$ cat src/rtl/mac_seg_rx_to_mfb_if.sv
// ---------------------------------------------------------------------------
// mac_seg_rx_to_mfb_if
//
// Purpose : Bundles the F-Tile MAC segmented RX stream (input side) and the
//           NDK MFB stream (output side) of mac_seg_rx_to_mfb.
//
// Signals : RX_MAC_DATA/INFRAME/EOP_EMPTY/FCS_ERROR/ERROR/VALID - MAC segments
//           TX_MFB_DATA/SOF/EOF/SOF_POS/EOF_POS/ERROR/SRC_RDY  - MFB word
//
// Modports: slave  - the converter (consumes MAC segments, produces MFB)
//           master - the environment (drives MAC segments, observes MFB)
// ---------------------------------------------------------------------------
interface mac_seg_rx_to_mfb_if #(
    parameter int SEGMENTS    = 4,
    parameter int REGIONS     = 1,
    parameter int REGION_SIZE = 4
);
    localparam int SOF_POS_W = (REGION_SIZE > 1) ? $clog2(REGION_SIZE) : 1;
    localparam int EOF_POS_W = $clog2(REGION_SIZE * 8);

    logic [SEGMENTS*64-1:0]          RX_MAC_DATA;
    logic [SEGMENTS-1:0]             RX_MAC_INFRAME;
    logic [SEGMENTS*3-1:0]           RX_MAC_EOP_EMPTY;
    logic [SEGMENTS-1:0]             RX_MAC_FCS_ERROR;
    logic [SEGMENTS*2-1:0]           RX_MAC_ERROR;
    logic                            RX_MAC_VALID;

    logic [SEGMENTS*64-1:0]          TX_MFB_DATA;
    logic [REGIONS-1:0]              TX_MFB_SOF;
    logic [REGIONS-1:0]              TX_MFB_EOF;
    logic [REGIONS*SOF_POS_W-1:0]    TX_MFB_SOF_POS;
    logic [REGIONS*EOF_POS_W-1:0]    TX_MFB_EOF_POS;
    logic [REGIONS-1:0]              TX_MFB_ERROR;
    logic                            TX_MFB_SRC_RDY;

    modport slave (
        input  RX_MAC_DATA, RX_MAC_INFRAME, RX_MAC_EOP_EMPTY,
               RX_MAC_FCS_ERROR, RX_MAC_ERROR, RX_MAC_VALID,
        output TX_MFB_DATA, TX_MFB_SOF, TX_MFB_EOF, TX_MFB_SOF_POS,
               TX_MFB_EOF_POS, TX_MFB_ERROR, TX_MFB_SRC_RDY
    );

    modport master (
        output RX_MAC_DATA, RX_MAC_INFRAME, RX_MAC_EOP_EMPTY,
               RX_MAC_FCS_ERROR, RX_MAC_ERROR, RX_MAC_VALID,
        input  TX_MFB_DATA, TX_MFB_SOF, TX_MFB_EOF, TX_MFB_SOF_POS,
               TX_MFB_EOF_POS, TX_MFB_ERROR, TX_MFB_SRC_RDY
    );
endinterface

$ cat src/rtl/mac_seg_rx_to_mfb.sv
// ---------------------------------------------------------------------------
// mac_seg_rx_to_mfb
//
// Purpose : Converts the F-Tile MAC segmented RX stream into an NDK MFB
//           stream. SOP/EOP are derived from inframe transitions, errored
//           frames are flagged at EOF, and after reset the output stays
//           silent until a frame boundary has been observed.
//           Two-stage pipeline, fixed latency of 2 cycles, 1 word/cycle.
//
// Ports   : CLK, RESET  - clock, asynchronous active-high reset
//           bus (slave) - MAC segment input / MFB output bundle
//           PROTO_ERR   - sticky: more than one SOP or EOP in a region
//           CNT_CLEAR, CNT_FRAMES, CNT_ERRORS - frame/error counters,
//                         present only when MAC_SEG_RX_STATS_EN is defined
//
// Options : `define MAC_SEG_RX_STATS_EN to add the statistics counters.
// ---------------------------------------------------------------------------
module mac_seg_rx_to_mfb #(
    parameter int SEGMENTS    = 4,
    parameter int REGIONS     = 1,
    parameter int REGION_SIZE = 4,
    parameter int BLOCK_SIZE  = 8,
    parameter int ITEM_WIDTH  = 8
) (
    input  logic                  CLK,
    input  logic                  RESET,
    mac_seg_rx_to_mfb_if.slave    bus,
`ifdef MAC_SEG_RX_STATS_EN
    input  logic                  CNT_CLEAR,
    output logic [63:0]           CNT_FRAMES,
    output logic [63:0]           CNT_ERRORS,
`endif
    output logic                  PROTO_ERR
);
    localparam int SEG_W     = BLOCK_SIZE * ITEM_WIDTH;
    localparam int EMPTY_W   = $clog2(BLOCK_SIZE);
    localparam int SOF_POS_W = (REGION_SIZE > 1) ? $clog2(REGION_SIZE) : 1;
    localparam int EOF_POS_W = $clog2(REGION_SIZE * BLOCK_SIZE);

    // Lowest SOP block index inside one region.
    function automatic logic [SOF_POS_W-1:0] sof_pos_enc(input logic [REGION_SIZE-1:0] sop);
        logic [SOF_POS_W-1:0] pos;
        pos = '0;
        for (int j = REGION_SIZE - 1; j >= 0; j--)
            if (sop[j]) pos = SOF_POS_W'(j);
        return pos;
    endfunction

    // Last valid byte of the EOP block: block*BLOCK_SIZE + BLOCK_SIZE-1 - empty.
    function automatic logic [EOF_POS_W-1:0] eof_pos_enc(input logic [REGION_SIZE-1:0]         eop,
                                                         input logic [REGION_SIZE*EMPTY_W-1:0] empty);
        logic [EOF_POS_W-1:0] pos;
        pos = '0;
        for (int j = REGION_SIZE - 1; j >= 0; j--)
            if (eop[j])
                pos = EOF_POS_W'(BLOCK_SIZE * j + BLOCK_SIZE - 1 - int'(empty[j*EMPTY_W +: EMPTY_W]));
        return pos;
    endfunction

    // Error bit taken from the EOP segment only.
    function automatic logic eop_err_sel(input logic [REGION_SIZE-1:0] eop,
                                         input logic [REGION_SIZE-1:0] err);
        logic sel;
        sel = 1'b0;
        for (int j = REGION_SIZE - 1; j >= 0; j--)
            if (eop[j]) sel = err[j];
        return sel;
    endfunction

    function automatic logic multi_hot(input logic [REGION_SIZE-1:0] v);
        int n;
        n = 0;
        for (int j = 0; j < REGION_SIZE; j++) n += int'(v[j]);
        return n > 1;
    endfunction

    typedef enum logic {SYNC, RUN} state_t;
    state_t state, state_next;

    logic                         prev_inframe;
    // prev_inframe holds its reset value until the first valid word; in SYNC
    // that value is not evidence of an idle line, so segment 0 may only open
    // the output once a real word has been seen.
    logic                         prev_seen;
    logic [SEGMENTS-1:0]          prev_vec, sop_raw, eop_raw, sync_qual, seg_mask, seg_err;
    logic                         hit, emit;

    logic                         vld_p1;
    logic [SEGMENTS*SEG_W-1:0]    data_p1;
    logic [SEGMENTS-1:0]          sop_p1, eop_p1, err_p1;
    logic [SEGMENTS*EMPTY_W-1:0]  empty_p1;

    logic [REGIONS-1:0]           sof_c, eof_c, err_c;
    logic [REGIONS*SOF_POS_W-1:0] sof_pos_c;
    logic [REGIONS*EOF_POS_W-1:0] eof_pos_c;
    logic                         multi_c;

    logic                         vld_p2, proto_err;
    logic [REGIONS-1:0]           sof_p2, eof_p2, err_p2;
    logic [SEGMENTS*SEG_W-1:0]    data_p2;
    logic [REGIONS*SOF_POS_W-1:0] sof_pos_p2;
    logic [REGIONS*EOF_POS_W-1:0] eof_pos_p2;

    always_comb begin
        prev_vec    = '0;
        prev_vec[0] = prev_inframe;
        for (int i = 1; i < SEGMENTS; i++) prev_vec[i] = bus.RX_MAC_INFRAME[i-1];
        sync_qual    = ~prev_vec;
        sync_qual[0] = ~prev_inframe & prev_seen;
        for (int i = 0; i < SEGMENTS; i++)
            seg_err[i] = bus.RX_MAC_FCS_ERROR[i] | (|bus.RX_MAC_ERROR[2*i +: 2]);
    end

    assign sop_raw = ~prev_vec & bus.RX_MAC_INFRAME;
    assign eop_raw = prev_vec & ~bus.RX_MAC_INFRAME;

    always_ff @(posedge CLK or posedge RESET) begin
        if (RESET) state <= SYNC;
        else       state <= state_next;
    end

    // In SYNC the word is opened at the first segment preceded by an idle
    // segment; everything before it belongs to a frame cut by reset.
    always_comb begin
        state_next = state;
        seg_mask   = '1;
        emit       = bus.RX_MAC_VALID;
        hit        = 1'b0;
        if (state == SYNC) begin
            for (int i = 0; i < SEGMENTS; i++) begin
                hit         = hit | sync_qual[i];
                seg_mask[i] = hit;
            end
            emit = bus.RX_MAC_VALID & hit;
            if (emit) state_next = RUN;
        end
    end

    // ---- stage 1: register inputs and masked SOP/EOP vectors ----
    always_ff @(posedge CLK or posedge RESET) begin
        if (RESET) begin
            prev_inframe <= 1'b0;
            prev_seen    <= 1'b0;
            vld_p1       <= 1'b0;
        end else begin
            vld_p1 <= emit;
            if (bus.RX_MAC_VALID) begin
                prev_inframe <= bus.RX_MAC_INFRAME[SEGMENTS-1];
                prev_seen    <= 1'b1;
            end
        end
    end

    always_ff @(posedge CLK) begin
        if (bus.RX_MAC_VALID) begin
            data_p1  <= bus.RX_MAC_DATA;
            sop_p1   <= sop_raw & seg_mask;
            eop_p1   <= eop_raw & seg_mask;
            err_p1   <= seg_err;
            empty_p1 <= bus.RX_MAC_EOP_EMPTY;
        end
    end

    // ---- stage 2: per-region position encoding, output registers ----
    always_comb begin
        sof_c     = '0;
        eof_c     = '0;
        err_c     = '0;
        sof_pos_c = '0;
        eof_pos_c = '0;
        multi_c   = 1'b0;
        for (int r = 0; r < REGIONS; r++) begin
            sof_c[r] = vld_p1 & (|sop_p1[r*REGION_SIZE +: REGION_SIZE]);
            eof_c[r] = vld_p1 & (|eop_p1[r*REGION_SIZE +: REGION_SIZE]);
            err_c[r] = eof_c[r] & eop_err_sel(eop_p1[r*REGION_SIZE +: REGION_SIZE],
                                              err_p1[r*REGION_SIZE +: REGION_SIZE]);
            sof_pos_c[r*SOF_POS_W +: SOF_POS_W] = sof_pos_enc(sop_p1[r*REGION_SIZE +: REGION_SIZE]);
            eof_pos_c[r*EOF_POS_W +: EOF_POS_W] =
                eof_pos_enc(eop_p1[r*REGION_SIZE +: REGION_SIZE],
                            empty_p1[r*REGION_SIZE*EMPTY_W +: REGION_SIZE*EMPTY_W]);
            multi_c = multi_c | (vld_p1 & (multi_hot(sop_p1[r*REGION_SIZE +: REGION_SIZE]) |
                                           multi_hot(eop_p1[r*REGION_SIZE +: REGION_SIZE])));
        end
    end

    always_ff @(posedge CLK or posedge RESET) begin
        if (RESET) begin
            vld_p2    <= 1'b0;
            sof_p2    <= '0;
            eof_p2    <= '0;
            err_p2    <= '0;
            proto_err <= 1'b0;
        end else begin
            vld_p2    <= vld_p1;
            sof_p2    <= sof_c;
            eof_p2    <= eof_c;
            err_p2    <= err_c;
            proto_err <= proto_err | multi_c;
        end
    end

    always_ff @(posedge CLK) begin
        if (vld_p1) begin
            data_p2    <= data_p1;
            sof_pos_p2 <= sof_pos_c;
            eof_pos_p2 <= eof_pos_c;
        end
    end

    assign bus.TX_MFB_DATA    = data_p2;
    assign bus.TX_MFB_SOF     = sof_p2;
    assign bus.TX_MFB_EOF     = eof_p2;
    assign bus.TX_MFB_SOF_POS = sof_pos_p2;
    assign bus.TX_MFB_EOF_POS = eof_pos_p2;
    assign bus.TX_MFB_ERROR   = err_p2;
    assign bus.TX_MFB_SRC_RDY = vld_p2;
    assign PROTO_ERR          = proto_err;

`ifdef MAC_SEG_RX_STATS_EN
    localparam int CNT_W = $clog2(REGIONS + 1);
    logic [CNT_W-1:0] n_eof, n_err;
    logic [63:0]      cnt_frames, cnt_errors;

    // Counted from the stage-2 inputs so totals move together with the output.
    always_comb begin
        n_eof = '0;
        n_err = '0;
        for (int r = 0; r < REGIONS; r++) begin
            n_eof = n_eof + CNT_W'(eof_c[r]);
            n_err = n_err + CNT_W'(err_c[r]);
        end
    end

    always_ff @(posedge CLK or posedge RESET) begin
        if (RESET) begin
            cnt_frames <= '0;
            cnt_errors <= '0;
        end else if (CNT_CLEAR) begin
            cnt_frames <= '0;
            cnt_errors <= '0;
        end else begin
            cnt_frames <= cnt_frames + 64'(n_eof);
            cnt_errors <= cnt_errors + 64'(n_err);
        end
    end

    assign CNT_FRAMES = cnt_frames;
    assign CNT_ERRORS = cnt_errors;
`endif
endmodule
$ cat src/flat_wrapper.sv
// flat-port wrapper written by rule: the top's interface ports become plain ports
module mac_seg_rx_to_mfb_flat 
#(
    parameter int SEGMENTS    = 4,
    parameter int REGIONS     = 1,
    parameter int REGION_SIZE = 4,
    parameter int BLOCK_SIZE  = 8,
    parameter int ITEM_WIDTH  = 8
)
  (CLK, RESET, PROTO_ERR, bus_RX_MAC_DATA, bus_RX_MAC_INFRAME, bus_RX_MAC_EOP_EMPTY, bus_RX_MAC_FCS_ERROR, bus_RX_MAC_ERROR, bus_RX_MAC_VALID, bus_TX_MFB_DATA, bus_TX_MFB_SOF, bus_TX_MFB_EOF, bus_TX_MFB_SOF_POS, bus_TX_MFB_EOF_POS, bus_TX_MFB_ERROR, bus_TX_MFB_SRC_RDY);
  mac_seg_rx_to_mfb_if #(.SEGMENTS(SEGMENTS), .REGIONS(REGIONS), .REGION_SIZE(REGION_SIZE)) bus_i ();
  input  logic CLK;
  input  logic RESET;
  output logic PROTO_ERR;
  input wire logic [$bits(bus_i.RX_MAC_DATA)-1:0] bus_RX_MAC_DATA;
  input wire logic [$bits(bus_i.RX_MAC_INFRAME)-1:0] bus_RX_MAC_INFRAME;
  input wire logic [$bits(bus_i.RX_MAC_EOP_EMPTY)-1:0] bus_RX_MAC_EOP_EMPTY;
  input wire logic [$bits(bus_i.RX_MAC_FCS_ERROR)-1:0] bus_RX_MAC_FCS_ERROR;
  input wire logic [$bits(bus_i.RX_MAC_ERROR)-1:0] bus_RX_MAC_ERROR;
  input wire logic [$bits(bus_i.RX_MAC_VALID)-1:0] bus_RX_MAC_VALID;
  output wire logic [$bits(bus_i.TX_MFB_DATA)-1:0] bus_TX_MFB_DATA;
  output wire logic [$bits(bus_i.TX_MFB_SOF)-1:0] bus_TX_MFB_SOF;
  output wire logic [$bits(bus_i.TX_MFB_EOF)-1:0] bus_TX_MFB_EOF;
  output wire logic [$bits(bus_i.TX_MFB_SOF_POS)-1:0] bus_TX_MFB_SOF_POS;
  output wire logic [$bits(bus_i.TX_MFB_EOF_POS)-1:0] bus_TX_MFB_EOF_POS;
  output wire logic [$bits(bus_i.TX_MFB_ERROR)-1:0] bus_TX_MFB_ERROR;
  output wire logic [$bits(bus_i.TX_MFB_SRC_RDY)-1:0] bus_TX_MFB_SRC_RDY;
  assign bus_i.RX_MAC_DATA = bus_RX_MAC_DATA;
  assign bus_i.RX_MAC_INFRAME = bus_RX_MAC_INFRAME;
  assign bus_i.RX_MAC_EOP_EMPTY = bus_RX_MAC_EOP_EMPTY;
  assign bus_i.RX_MAC_FCS_ERROR = bus_RX_MAC_FCS_ERROR;
  assign bus_i.RX_MAC_ERROR = bus_RX_MAC_ERROR;
  assign bus_i.RX_MAC_VALID = bus_RX_MAC_VALID;
  assign bus_TX_MFB_DATA = bus_i.TX_MFB_DATA;
  assign bus_TX_MFB_SOF = bus_i.TX_MFB_SOF;
  assign bus_TX_MFB_EOF = bus_i.TX_MFB_EOF;
  assign bus_TX_MFB_SOF_POS = bus_i.TX_MFB_SOF_POS;
  assign bus_TX_MFB_EOF_POS = bus_i.TX_MFB_EOF_POS;
  assign bus_TX_MFB_ERROR = bus_i.TX_MFB_ERROR;
  assign bus_TX_MFB_SRC_RDY = bus_i.TX_MFB_SRC_RDY;
  mac_seg_rx_to_mfb #(.SEGMENTS(SEGMENTS), .REGIONS(REGIONS), .REGION_SIZE(REGION_SIZE), .BLOCK_SIZE(BLOCK_SIZE), .ITEM_WIDTH(ITEM_WIDTH)) u_core (.CLK(CLK), .RESET(RESET), .bus(bus_i), .PROTO_ERR(PROTO_ERR));
endmodule
$ cat config.mk
export PLATFORM = asap7
export DESIGN_NAME = mac_seg_rx_to_mfb_flat
export DESIGN_NICKNAME = d
export VERILOG_FILES = /design/src/rtl/mac_seg_rx_to_mfb_if.sv /design/src/rtl/mac_seg_rx_to_mfb.sv /design/src/flat_wrapper.sv
export SDC_FILE = /design/constraint.sdc
export NUM_CORES = 1
export LEC_CHECK = 0
export BUFFER_PORTS_ARGS = -buffer_cell BUFx3_ASAP7_75t_R
export CAP_MARGIN = 20
export CORE_MARGIN = 1
export CORE_UTILIZATION = 59
export CORNER = BC
export CTS_CLUSTER_SIZE = 12
export DETAILED_ROUTE_END_ITERATION = 7
export MAX_ROUTING_LAYER = M5
export PLACE_DENSITY_LB_ADDON = 0.15
export SYNTH_ARGS = -nofsm -noshare
export SYNTH_HDL_FRONTEND = slang
export SYNTH_SLANG_ARGS = --single-unit
$ cat constraint.sdc
# times in ps, capacitances in fF
create_clock -name CLK -period 350 [get_ports CLK]
set_input_delay 35 -clock CLK [delete_from_list [all_inputs] [get_ports CLK]]
set_output_delay 35 -clock CLK [all_outputs]
set_load 10 [all_outputs]
=== After elaboration in Yosys (flattened, before gate mapping) ===
Cells that the tools add are included.

* Add/subtract/negate cells: 10
* $lt $le $gt $ge: 2
* Mux-type cells: 15
* Bitwise operators: 22
* Reductions and logical operators: 7

{| class="wikitable"
|+ Operators with widths
! kind !! number
|-
| $add A32 B2 Y32 || 4
|-
| $gt A32 B2 Y1 const B || 2
|-
| $mux W5 || 4
|-
| $and A4 B4 Y4 || 4
|-
| $reduce_or A2 Y1 || 5
|-
| $sub A5 B3 Y5 const A || 2
|-
| $or A1 B1 Y1 || 9
|-
| $mux W1 || 8
|-
| $not A4 Y4 || 2
|-
| $reduce_or A4 Y1 || 2
|-
| $and A1 B1 Y1 || 6
|-
| $sub A4 B3 Y5 const A || 1
|-
| $add A1 B1 Y2 || 2
|-
| $mux W2 || 2
|-
| $mux W4 || 1
|-
| $sub A3 B3 Y4 const A || 1
|-
| $not A1 Y1 || 1
|}

* Register bits after elaboration: 552
* Logic and storage cells: 74

=== Logic depth before layout (Yosys ltp) ===
Gate-level depths: netlist of run 1.

* Depth after elaboration: 8
* Gate-level depth with buffers: 6
* Mapped depth without buffers: 4

=== Worst setup path after synthesis of run 1 ===
OpenSTA, ideal clock, no wires.

* Path type: reg2reg
* Start point: reg u_core.vld_p1
* End point: reg u_core.data_p2[115], in the netlist u_core.bus.TX_MFB_DATA[115]
* Library setup time: 15.2 ps
* Arrival: 127.6 ps
* Data required time: 334.8 ps
* Slack: 207.2 ps
* Cell stages (with the launch flop): 6
* Clock period less this slack: 142.8 ps
* Cell sequence: DFFASRHQNx1 -> BUFx6f -> INVx5 -> BUFx3 -> BUFx2 -> OA21x2

{| class="wikitable"
|+ RTL lines
! what !! RTL line !! text
|-
| from (decl) || mac_seg_rx_to_mfb.sv:88 || <nowiki>logic vld_p1;</nowiki>
|-
| from (signal assigned) || mac_seg_rx_to_mfb.sv:146 || <nowiki>vld_p1 <= emit;</nowiki>
|-
| to (signal assigned) || mac_seg_rx_to_mfb.sv:204 || <nowiki>data_p2 <= data_p1;</nowiki>
|-
| to (decl) || mac_seg_rx_to_mfb.sv:100 || <nowiki>logic [SEGMENTS*SEG_W-1:0] data_p2;</nowiki>
|}

No word-level cell between the ends.

==> qor.csv, run 1 <==
metric,value,unit
die_x,24.36,um
finalNetCount,3710,
cts_tree,built,
core_area,493.8,um^2
clock_latency,78,ps
crit_path_end,u_core.bus.TX_MFB_DATA[74],
synth_seq_cells,552,
drv_slew,160,
p_per_area,16500,nW/um^2
netlist_area,294.9,um^2
violations,"hold timing, slew limit",
n_antenna_cell,0,
grtUsageTotal,18.74,%
path_clk_slew,10,ps
arrival,372,ps
avgSynthCellArea,0.1347,um^2
io-pin-count,555,
finalHoldViolations,1,
syn_inst,2189,
ys_warn_count,1,
r2r_end,u_core.bus.TX_MFB_DATA[74],
fin_skew,10.74,ps
drive_gt1_share,50.61,%
area_delta_synth_final,38.22,%
grt_pass1_vias,21840,
route.detailed.drc,0,
maxCapViolCount,0,
clkSinkCount,552,
setup_tns,0,ps
hold_ws,-1.772,ps
ant_nets,0,
ff2ff_setup_slack,38,ps
cts-root-buf,BUFx8,
die_area,593.2,um^2
finalCritPeriodShare,89.23,%
pre_cts_slack,138.5,ps
ff2ff_path_depth,3,
status,"complete, but fails checks",
worstSetupPathType,reg2reg,
ys.flop_type,DFFHQNx1,
hold_path.class,in2reg,
initial_utilization,59.72,%
path_max_fanout,215,
first_pass_iters,4,
relSlewSlack,-21.68,%
grt.overflow.total,0,
max-clock-path-buffers,3,
die_h,24.36,um
fin_ws,37.71,ps
wl_per_cell,2.106,um
async_flop_share,1.630,%
rows,82,
fmax,3.202,GHz
numCtsBuffers,51,
tightest_slew,389.4,ps
ctsResizeCount,0,
nFillCells,1791,
end_kind,flip-flop,
finish.utilization,82.55,%
synth.yosys.seq_area_share,54.85,%
synth_cell_types,28,
viasPerCell,6.438,
gp_congestion,0.6331,
reg2reg_from,u_core.vld_p1,
hold_depth,3,
htree_levels,2,
startpoint_type,flip-flop,
ff_latch_area,161.8,um^2
hpwl,4550,um
drt_iter0_markers,465,
ir_worst_vdd,0.007875,V
grt_max_degree,216,
multi_input_area,103.3,um^2
buffer_ports.inserted,554,
critPathLaunch,u_core.vld_p1,
grt_pass1_wl,11000,um
p_leak,0.2466,uW
vias,23130,
rsz0062_at_grt,no,
fin_crit,312.3,ps
totalWireLength,7565,um
worstPathRequired,410,ps
finalPower,6725,uW
setup_viol,0,
## power breakdown
part           internal, uW  leakage [uW]  switching (uW)
registers              2660        0.0835             150
clock network          1340        0.0166             898
logic                   737         0.146             942
total                  4730         0.247            1990
## logic make-up after synthesis
family	synth area share (%)
flip-flops	54.85
AND/OR/NAND/NOR	16.63
buffers and inverters	10.11
AO/OA/AOI/OAI	18.35
adder cells (fa/ha/maj)	0.04450
other	0.01483
## cells in the mapped netlist (3+ instances only)
cell type / n / share of area (%)
BUFx3: 35 / 1.0
AND3x1: 4 / 0.12
NAND2x1: 265 / 7.9
INVx1: 384 / 5.7
OA21x2: 265 / 9.2
AND4x1: 5 / 0.17
AO21x1: 280 / 8.3
BUFx6f: 10 / 0.49
DFFHQNx1: 543 / 54
OR3x1: 7 / 0.21
DFFASRHQNx1: 9 / 1.2
OR4x1: 5 / 0.17
BUFx2: 56 / 1.4
NOR2x1: 170 / 5.0
OAI22x1: 3 / 0.15
BUFx12f: 11 / 0.98
AND2x2: 103 / 3.1
OAI21x1: 5 / 0.20
BUFx4f: 11 / 0.44
OA211x2: 9 / 0.36
## cell usage in the layout (no fill, tap or decap), types with 7 or more instances in the layout
cell type	instances
AND2x2	103
AO21x1	280
BUFx16f	48
BUFx2	731
BUFx3	561
BUFx6f	7
DFFASRHQNx1	9
DFFHQNx1	543
INVx1	384
NAND2x1	265
NOR2x1	170
OA211x2	9
OA21x2	265
OR3x1	7
TIEHIx1	9
## how the worst min path moves through the flow
stage	startpoint	to	slack, ps
final	bus_RX_MAC_VALID	u_core.sop_p1[3]	-2
after global routing	bus_RX_MAC_VALID	u_core.sop_p1[3]	1
after CTS	bus_RX_MAC_DATA[8]	u_core.data_p1[8]	-19
after detailed placement	u_core.bus.TX_MFB_EOF_POS[3]	u_core.bus.TX_MFB_EOF_POS[3]	35
after global placement	u_core.bus.TX_MFB_EOF_POS[3]	u_core.bus.TX_MFB_EOF_POS[3]	35
after floorplan	RESET	u_core.PROTO_ERR	32
## timing repair
item / in CTS / in global routing
endpoints found under the hold margin: 292 / 76
setup buffers: 0 / 0
hold buffers: 574 / 152
## routing by layer
metal  wire (um)  vias to the layer above  global-route usage [%]
M1             -                     9134                       -
M2          2428                    11950                   28.86
M3          3738                     1613                   29.73
M4           941                      429                   6.343
M5           456                        0                   5.566
M6             0                        0                       -
M7             0                        -                       -
## registers in the layout (all words and copies together), names as in the netlist, 2 cells and up
signal                     flops
u_core.bus.TX_MFB_DATA       256
u_core.data_p1               256
u_core.empty_p1               12
u_core.bus.TX_MFB_EOF_POS      5
u_core.eop_p1                  4
u_core.err_p1                  4
u_core.sop_p1                  4
u_core.bus.TX_MFB_SOF_POS      2
## area by class of cell
| cell class | instances | area share, % |
|---|---|---|
| multi-input combinational | 1126 | 25.34 |
| tap | 164 | 1.173 |
| sequential | 552 | 39.69 |
| inverter | 387 | 4.189 |
| tie | 9 | 0.09658 |
| clock buffer | 58 | 4.082 |
| timing repair buffer | 1296 | 25.43 |
## worst max-delay path, cell delays in order, from the launching register on
cell	delay, ps
DFFASRHQNx1	63
BUFx24	35
NAND2x1	54
OA21x2	22
## stage by stage
stage          hold slack, ps  instance area, um^2  std cells
3_5_place_dp            34.65                338.0       2808
3_3_place_gp            34.93                338.0       2808
6_report               -1.772                407.6       3592
5_1_grt                 1.466                407.6       3592
4_1_cts                -19.21                396.5       3440
2_1_floorplan           32.14                295.2       2197
Power figures use the tool's default switching activity.
==> inputs of run 2 (changes only) <==
--- a/config.mk
+++ b/config.mk
@@ -7,2 +7,3 @@
 export LEC_CHECK = 0
+export ABC_AREA = 1
 export BUFFER_PORTS_ARGS = -buffer_cell BUFx3_ASAP7_75t_R
@@ -10,3 +11,3 @@
 export CORE_MARGIN = 1
-export CORE_UTILIZATION = 59
+export CORE_UTILIZATION = 58
 export CORNER = BC
==> constraint.sdc (replaced) <==
# times in ps, capacitances in fF
create_clock -name CLK -period 350 [get_ports CLK]
set_input_delay 17.5 -clock CLK [delete_from_list [all_inputs] [get_ports CLK]]
set_output_delay 17.5 -clock CLK [all_outputs]
set_load 10 [all_outputs]
==> qor.csv, run 2 <==
metric,value,unit
status,"complete, but fails checks",
violations,"hold timing, slew limit",
relSlewSlack,-6.303,%
drt_iter0_markers,625,
yosys.area.top_type,DFFHQNx1,
top_usage_layer,M3,
initial_utilization,58.70,%
final_cell_mix,"BUFx2 (1237), BUFx3 (568), DFFHQNx1 (543)",
synth_most_common_cell,DFFHQNx1,
grt.overflow.total,0,
die_h,24.33,um
clock_latency,79,ps
hpwl,4562,um
drv_slew,42,
cts-root-buf,BUFx8,
synth_seq_cells,552,
path_max_fanout,112,
final_common_cell,BUFx2,
p_leak,0.2540,uW
die_x,24.33,um
ctsResizeCount,0,
arrival,315,ps
die_area,591.8,um^2
final_cell_count_no_fill,4027,
stdcell_area,439.4,um^2
synth_area_leaders,"DFFHQNx1 (55%), NOR2x1 (16%), AO21x1 (16%)",
use_m4,6.534,%
netlist_area,289.1,um^2
path_common_cell,BUFx2,
drive_gt1_share,48.77,%
buffer_ports.inserted,554,
finalHoldViolations,47,
maxCapViolCount,0,
place_area,332.7,um^2
hold_path.class,in2reg,
p_per_area,15730,nW/um^2
syn_inst,2106,
worstSetupPathType,in2reg,
fin_crit,251.5,ps
tightest_slew,340.2,ps
hold_ws,-11.03,ps
end_kind,flip-flop,
finalNetCount,4144,
route.detailed.drc,0,
grt_max_degree,114,
synth_common_cells,"DFFHQNx1 (543), NOR2x1 (540), AO21x1 (530), INVx1 (291), BUFx2 (54)",
place_inst,2736,
ff_latch_area,161.8,um^2
post_cts.repair.setup_buffers,0,
grt_use_m3,29.24,%
io-pin-count,555,
ir_worst_vdd,0.007698,V
first_pass_iters,4,
viasPerCell,6.818,
multi_input_area,100.7,um^2
setup_viol,0,
worstPathRequired,414,ps
cpMaxStageDelayCell,BUFx6f,
area_delta_synth_final,51.97,%
wl_per_cell,2.518,um
fin_skew,9.608,ps
grt_pass1_vias,21010,
totalWireLength,10140,um
grt_pass1_wl,10720,um
ant_nets,0,
ys_warn_count,1,
clkSinkCount,552,
synth_top_area_share,54.77,%
fmax,3.976,GHz
synth.yosys.seq_area_share,55.95,%
htree_levels,2,
cts_tree,built,
synth_cell_types,25,
gp_congestion,0.6485,
finalCritPeriodShare,71.86,%
path_clk_slew,11,ps
rsz0062_at_grt,no,
avgSynthCellArea,0.1373,um^2
cts_hold_buf,560,
ys.flop_type,DFFHQNx1,
numCtsBuffers,51,
vias,27460,
grtUsageTotal,18.35,%
grt_use_m2,27.65,%
core_area,492.6,um^2
n_antenna_cell,0,
rows,82,
crit_path_max_incr_delay,59,ps
path_cells,BUFx2 -> BUFx12 -> BUFx6f -> NOR2x1 -> AO21x1 -> BUFx2,
startpoint_type,primary input,
setup_tns,0,ps
nFillCells,1197,
max-clock-path-buffers,3,
async_flop_share,1.630,%
-- run 2: cell type report --
cell class	count	share of cell area (%)
tap	164	1.088
sequential	552	36.81
multi-input combinational	1137	22.91
timing repair buffer	1813	32.33
inverter	293	2.927
clock inverter	2	0.1195
tie	9	0.08960
clock buffer	57	3.713
-- run 2: kinds of logic (layout without fill, tap and decap cells) --
group,Yosys count,after routing,share of synthesized area (%)
buf+inv,416,2165,9.218
other cells,1,9,0.01513
flops,552,552,55.95
simple gates,572,572,17.35
compound gates,565,565,17.47
-- run 2: where the power goes --
| group | switching, uW | leakage [uW] | internal [uW] |
|---|---|---|---|
| Combinational | 1020 | 0.152 | 775 |
| Clock | 950 | 0.0166 | 1320 |
| Sequential | 170 | 0.0855 | 2670 |
-- run 2: path summary, 6_finish.rpt --
path / startpoint / end / slack, ps / cells after the start
worst min-delay path: bus_RX_MAC_DATA[5] / u_core.data_p1[5] / -11 / 5
worst min register to register: u_core.data_p1[197] / u_core.bus.TX_MFB_DATA[197] / 41 / 2
min in group asynchronous: RESET / u_core.state / 7 / 7
max in group asynchronous: RESET / u_core.PROTO_ERR / 323 / 7
worst max-delay path: bus_RX_MAC_VALID / u_core.data_p1[215] / 98 / 6
worst max register to register: u_core.vld_p1 / u_core.bus.TX_MFB_DATA[149] / 108 / 3
-- run 2: critical path, delay by kind of cell --
family / cells / cell delay [ps]
simple gates: 1 / 24
compound gates: 1 / 19
buf+inv: 4 / 109
-- run 2: through the flow --
step / utilization (%) / power [uW] / setup WS (ps)
CTS: 79.25 / 6587 / 133.5
global placement: 67.55 / 4219 / 138.8
finish: 89.20 / 6912 / 98.48
floorplan: - / 3875 / 220.7
detailed placement: 67.55 / 4233 / 138.5
global route: 89.20 / 7001 / 121.3
-- run 2: routing by layer --
layer  routed length [um]  vias to the layer above
M1                      -                     9987
M2                   2836                    14190
M3                   5308                     2732
M4                   1371                      543
M5                    623                        0
M6                      0                        0
M7                      0                        -
==> inputs of run 3 (changes only) <==
- CORE_UTILIZATION: 58 -> 54
- clock period: 350 -> 250 ps (I/O delays scaled with it)
==> qor.csv, run 3 (synthesized netlist as in run 2, its figures left out) <==
metric,value,unit
status,"complete, but fails checks",
violations,hold timing,
relSlewSlack,44.29,%
ctsResizeCount,0,
setup_tns,0,ps
ant_nets,0,
place_area,333.5,um^2
combPwrFrac,25.9,%
grt.overflow.total,0,
max-clock-path-buffers,3,
finalPower,9587,uW
arrival,266,ps
p_clk_share,32.9,%
first_pass_iters,6,
cpMaxStageDelayCell,BUFx3,
hold_ws,-13.67,ps
tightest_slew,178.3,ps
wl_per_cell,2.167,um
grtUsageTotal,16.38,%
route.detailed.drc,0,
finalNetCount,4160,
viasPerCell,6.474,
fmax,5.034,GHz
p_seq_share,41.3,%
die_x,25.14,um
final_common_cell,BUFx2,
finalHoldViolations,78,
hold_depth,5,
path_clk_slew,11,ps
maxCapViolCount,0,
fin_crit,198.7,ps
cts-root-buf,BUFx8,
finalCritPeriodShare,79.46,%
totalWireLength,8773,um
final_cell_count_no_fill,4048,
p_per_area,21770,nW/um^2
drv_slew,0,
hpwl,4548,um
m3_length,4500,um
p_switching,2899,uW
ff2ff_setup_slack,51,ps
initial_utilization,54.51,%
nFillCells,1668,
drive_gt1_share,48.97,%
end_kind,flip-flop,
worstPathRequired,317,ps
grt_max_degree,119,
cts_tree,built,
numCtsBuffers,51,
ir_worst_vdd,0.007821,V
vias,26210,
hold_path.class,in2reg,
fin_skew,8.142,ps
area_delta_synth_final,52.35,%
ff2ff_path_depth,4,
multi_input_area,100.7,um^2
startpoint_type,flip-flop,
crit_path_max_incr_delay,50,ps
core_area,530.4,um^2
m4WireLength,1117,um
worstSetupPathType,reg2reg,
ff_latch_area,161.8,um^2
post_cts.repair.setup_buffers,0,
p_leak,0.2547,uW
internal-power,6689,uW
setup_viol,0,
drt_iter0_markers,538,
io-pin-count,555,
path_max_fanout,45,
swShare,30.23,%
grt_pass1_vias,20960,
grt_pass1_wl,10400,um
path_cells,BUFx6f -> BUFx3 -> NOR2x1 -> AO21x1,
die_h,25.14,um
clkSinkCount,552,
htree_levels,2,
final_cell_mix,"BUFx2 (1244), BUFx3 (570), DFFHQNx1 (543)",
stdcell_area,440.5,um^2
n_antenna_cell,0,
cts_hold_buf,564,
place_inst,2751,
die_area,631.9,um^2
clock_latency,74,ps
rows,85,
gp_congestion,0.6487,
buffer_ports.inserted,554,
wl_m2,2722,um
rsz0062_at_grt,no,
[run 3: changes by cell type in the layout (fill, tap and decap cells not counted), sizes merged]
cell     previous run  this run
INV               294       293
CKINVDC             1         0
BUF              1870      1887
[run 3: final timing paths]
path / start / endpoint
worst max-delay path: u_core.vld_p1 / u_core.bus.TX_MFB_DATA[254]
worst min-delay path: bus_RX_MAC_DATA[157] / u_core.data_p1[157]
worst max register to register: u_core.vld_p1 / u_core.bus.TX_MFB_DATA[254]
worst min register to register: u_core.PROTO_ERR / u_core.PROTO_ERR
max in group asynchronous: RESET / u_core.bus.TX_MFB_SRC_RDY
min in group asynchronous: RESET / u_core.bus.TX_MFB_ERROR
[run 3: power groups by stage]
stage          Combinational [uW]  Clock (uW)  Sequential, uW
6_report                     2480        3150            3960
5_1_grt                      2540        3240            3970
4_1_cts                      2160        3120            3940
3_5_place_dp                 1910           0            4020
3_3_place_gp                 1900           0            4010
2_1_floorplan                1430           0            3990
[run 3: metrics by stage]
| step | util [%] | setup WS (ps) |
|---|---|---|
| after floorplan | - | 120.7 |
| after global placement | 62.88 | 69.31 |
| after detailed placement | 62.88 | 67.68 |
| after CTS | 73.76 | 66.91 |
| after global routing | 83.04 | 50.94 |
| final | 83.04 | 51.34 |
[run 3: area by class of cell]
type | instances | share of cell area, %
Clock buffer | 58 | 3.777
Sequential cell | 552 | 36.72
Inverter | 293 | 2.920
Multi-Input combinational cell | 1137 | 22.86
Tap cell | 170 | 1.125
Timing Repair Buffer | 1829 | 32.51
Tie cell | 9 | 0.08937
[run 3: worst max-delay path: cells and delay by family, from the launching register on]
kind,cells,cell delay (ps)
AO/OA/AOI/OAI,1,20
buffers and inverters,2,74
flip-flops,1,42
AND/OR/NAND/NOR,1,22
[run 3: per-layer routing]
layer	track usage, %	part of all wire [%]	vias to the layer above
M1	-	-	10020
M2	25.67	31	13580
M3	25.65	51	2176
M4	5.573	13	435
M5	4.759	4.9	0
M6	-	0	0
M7	-	0	-
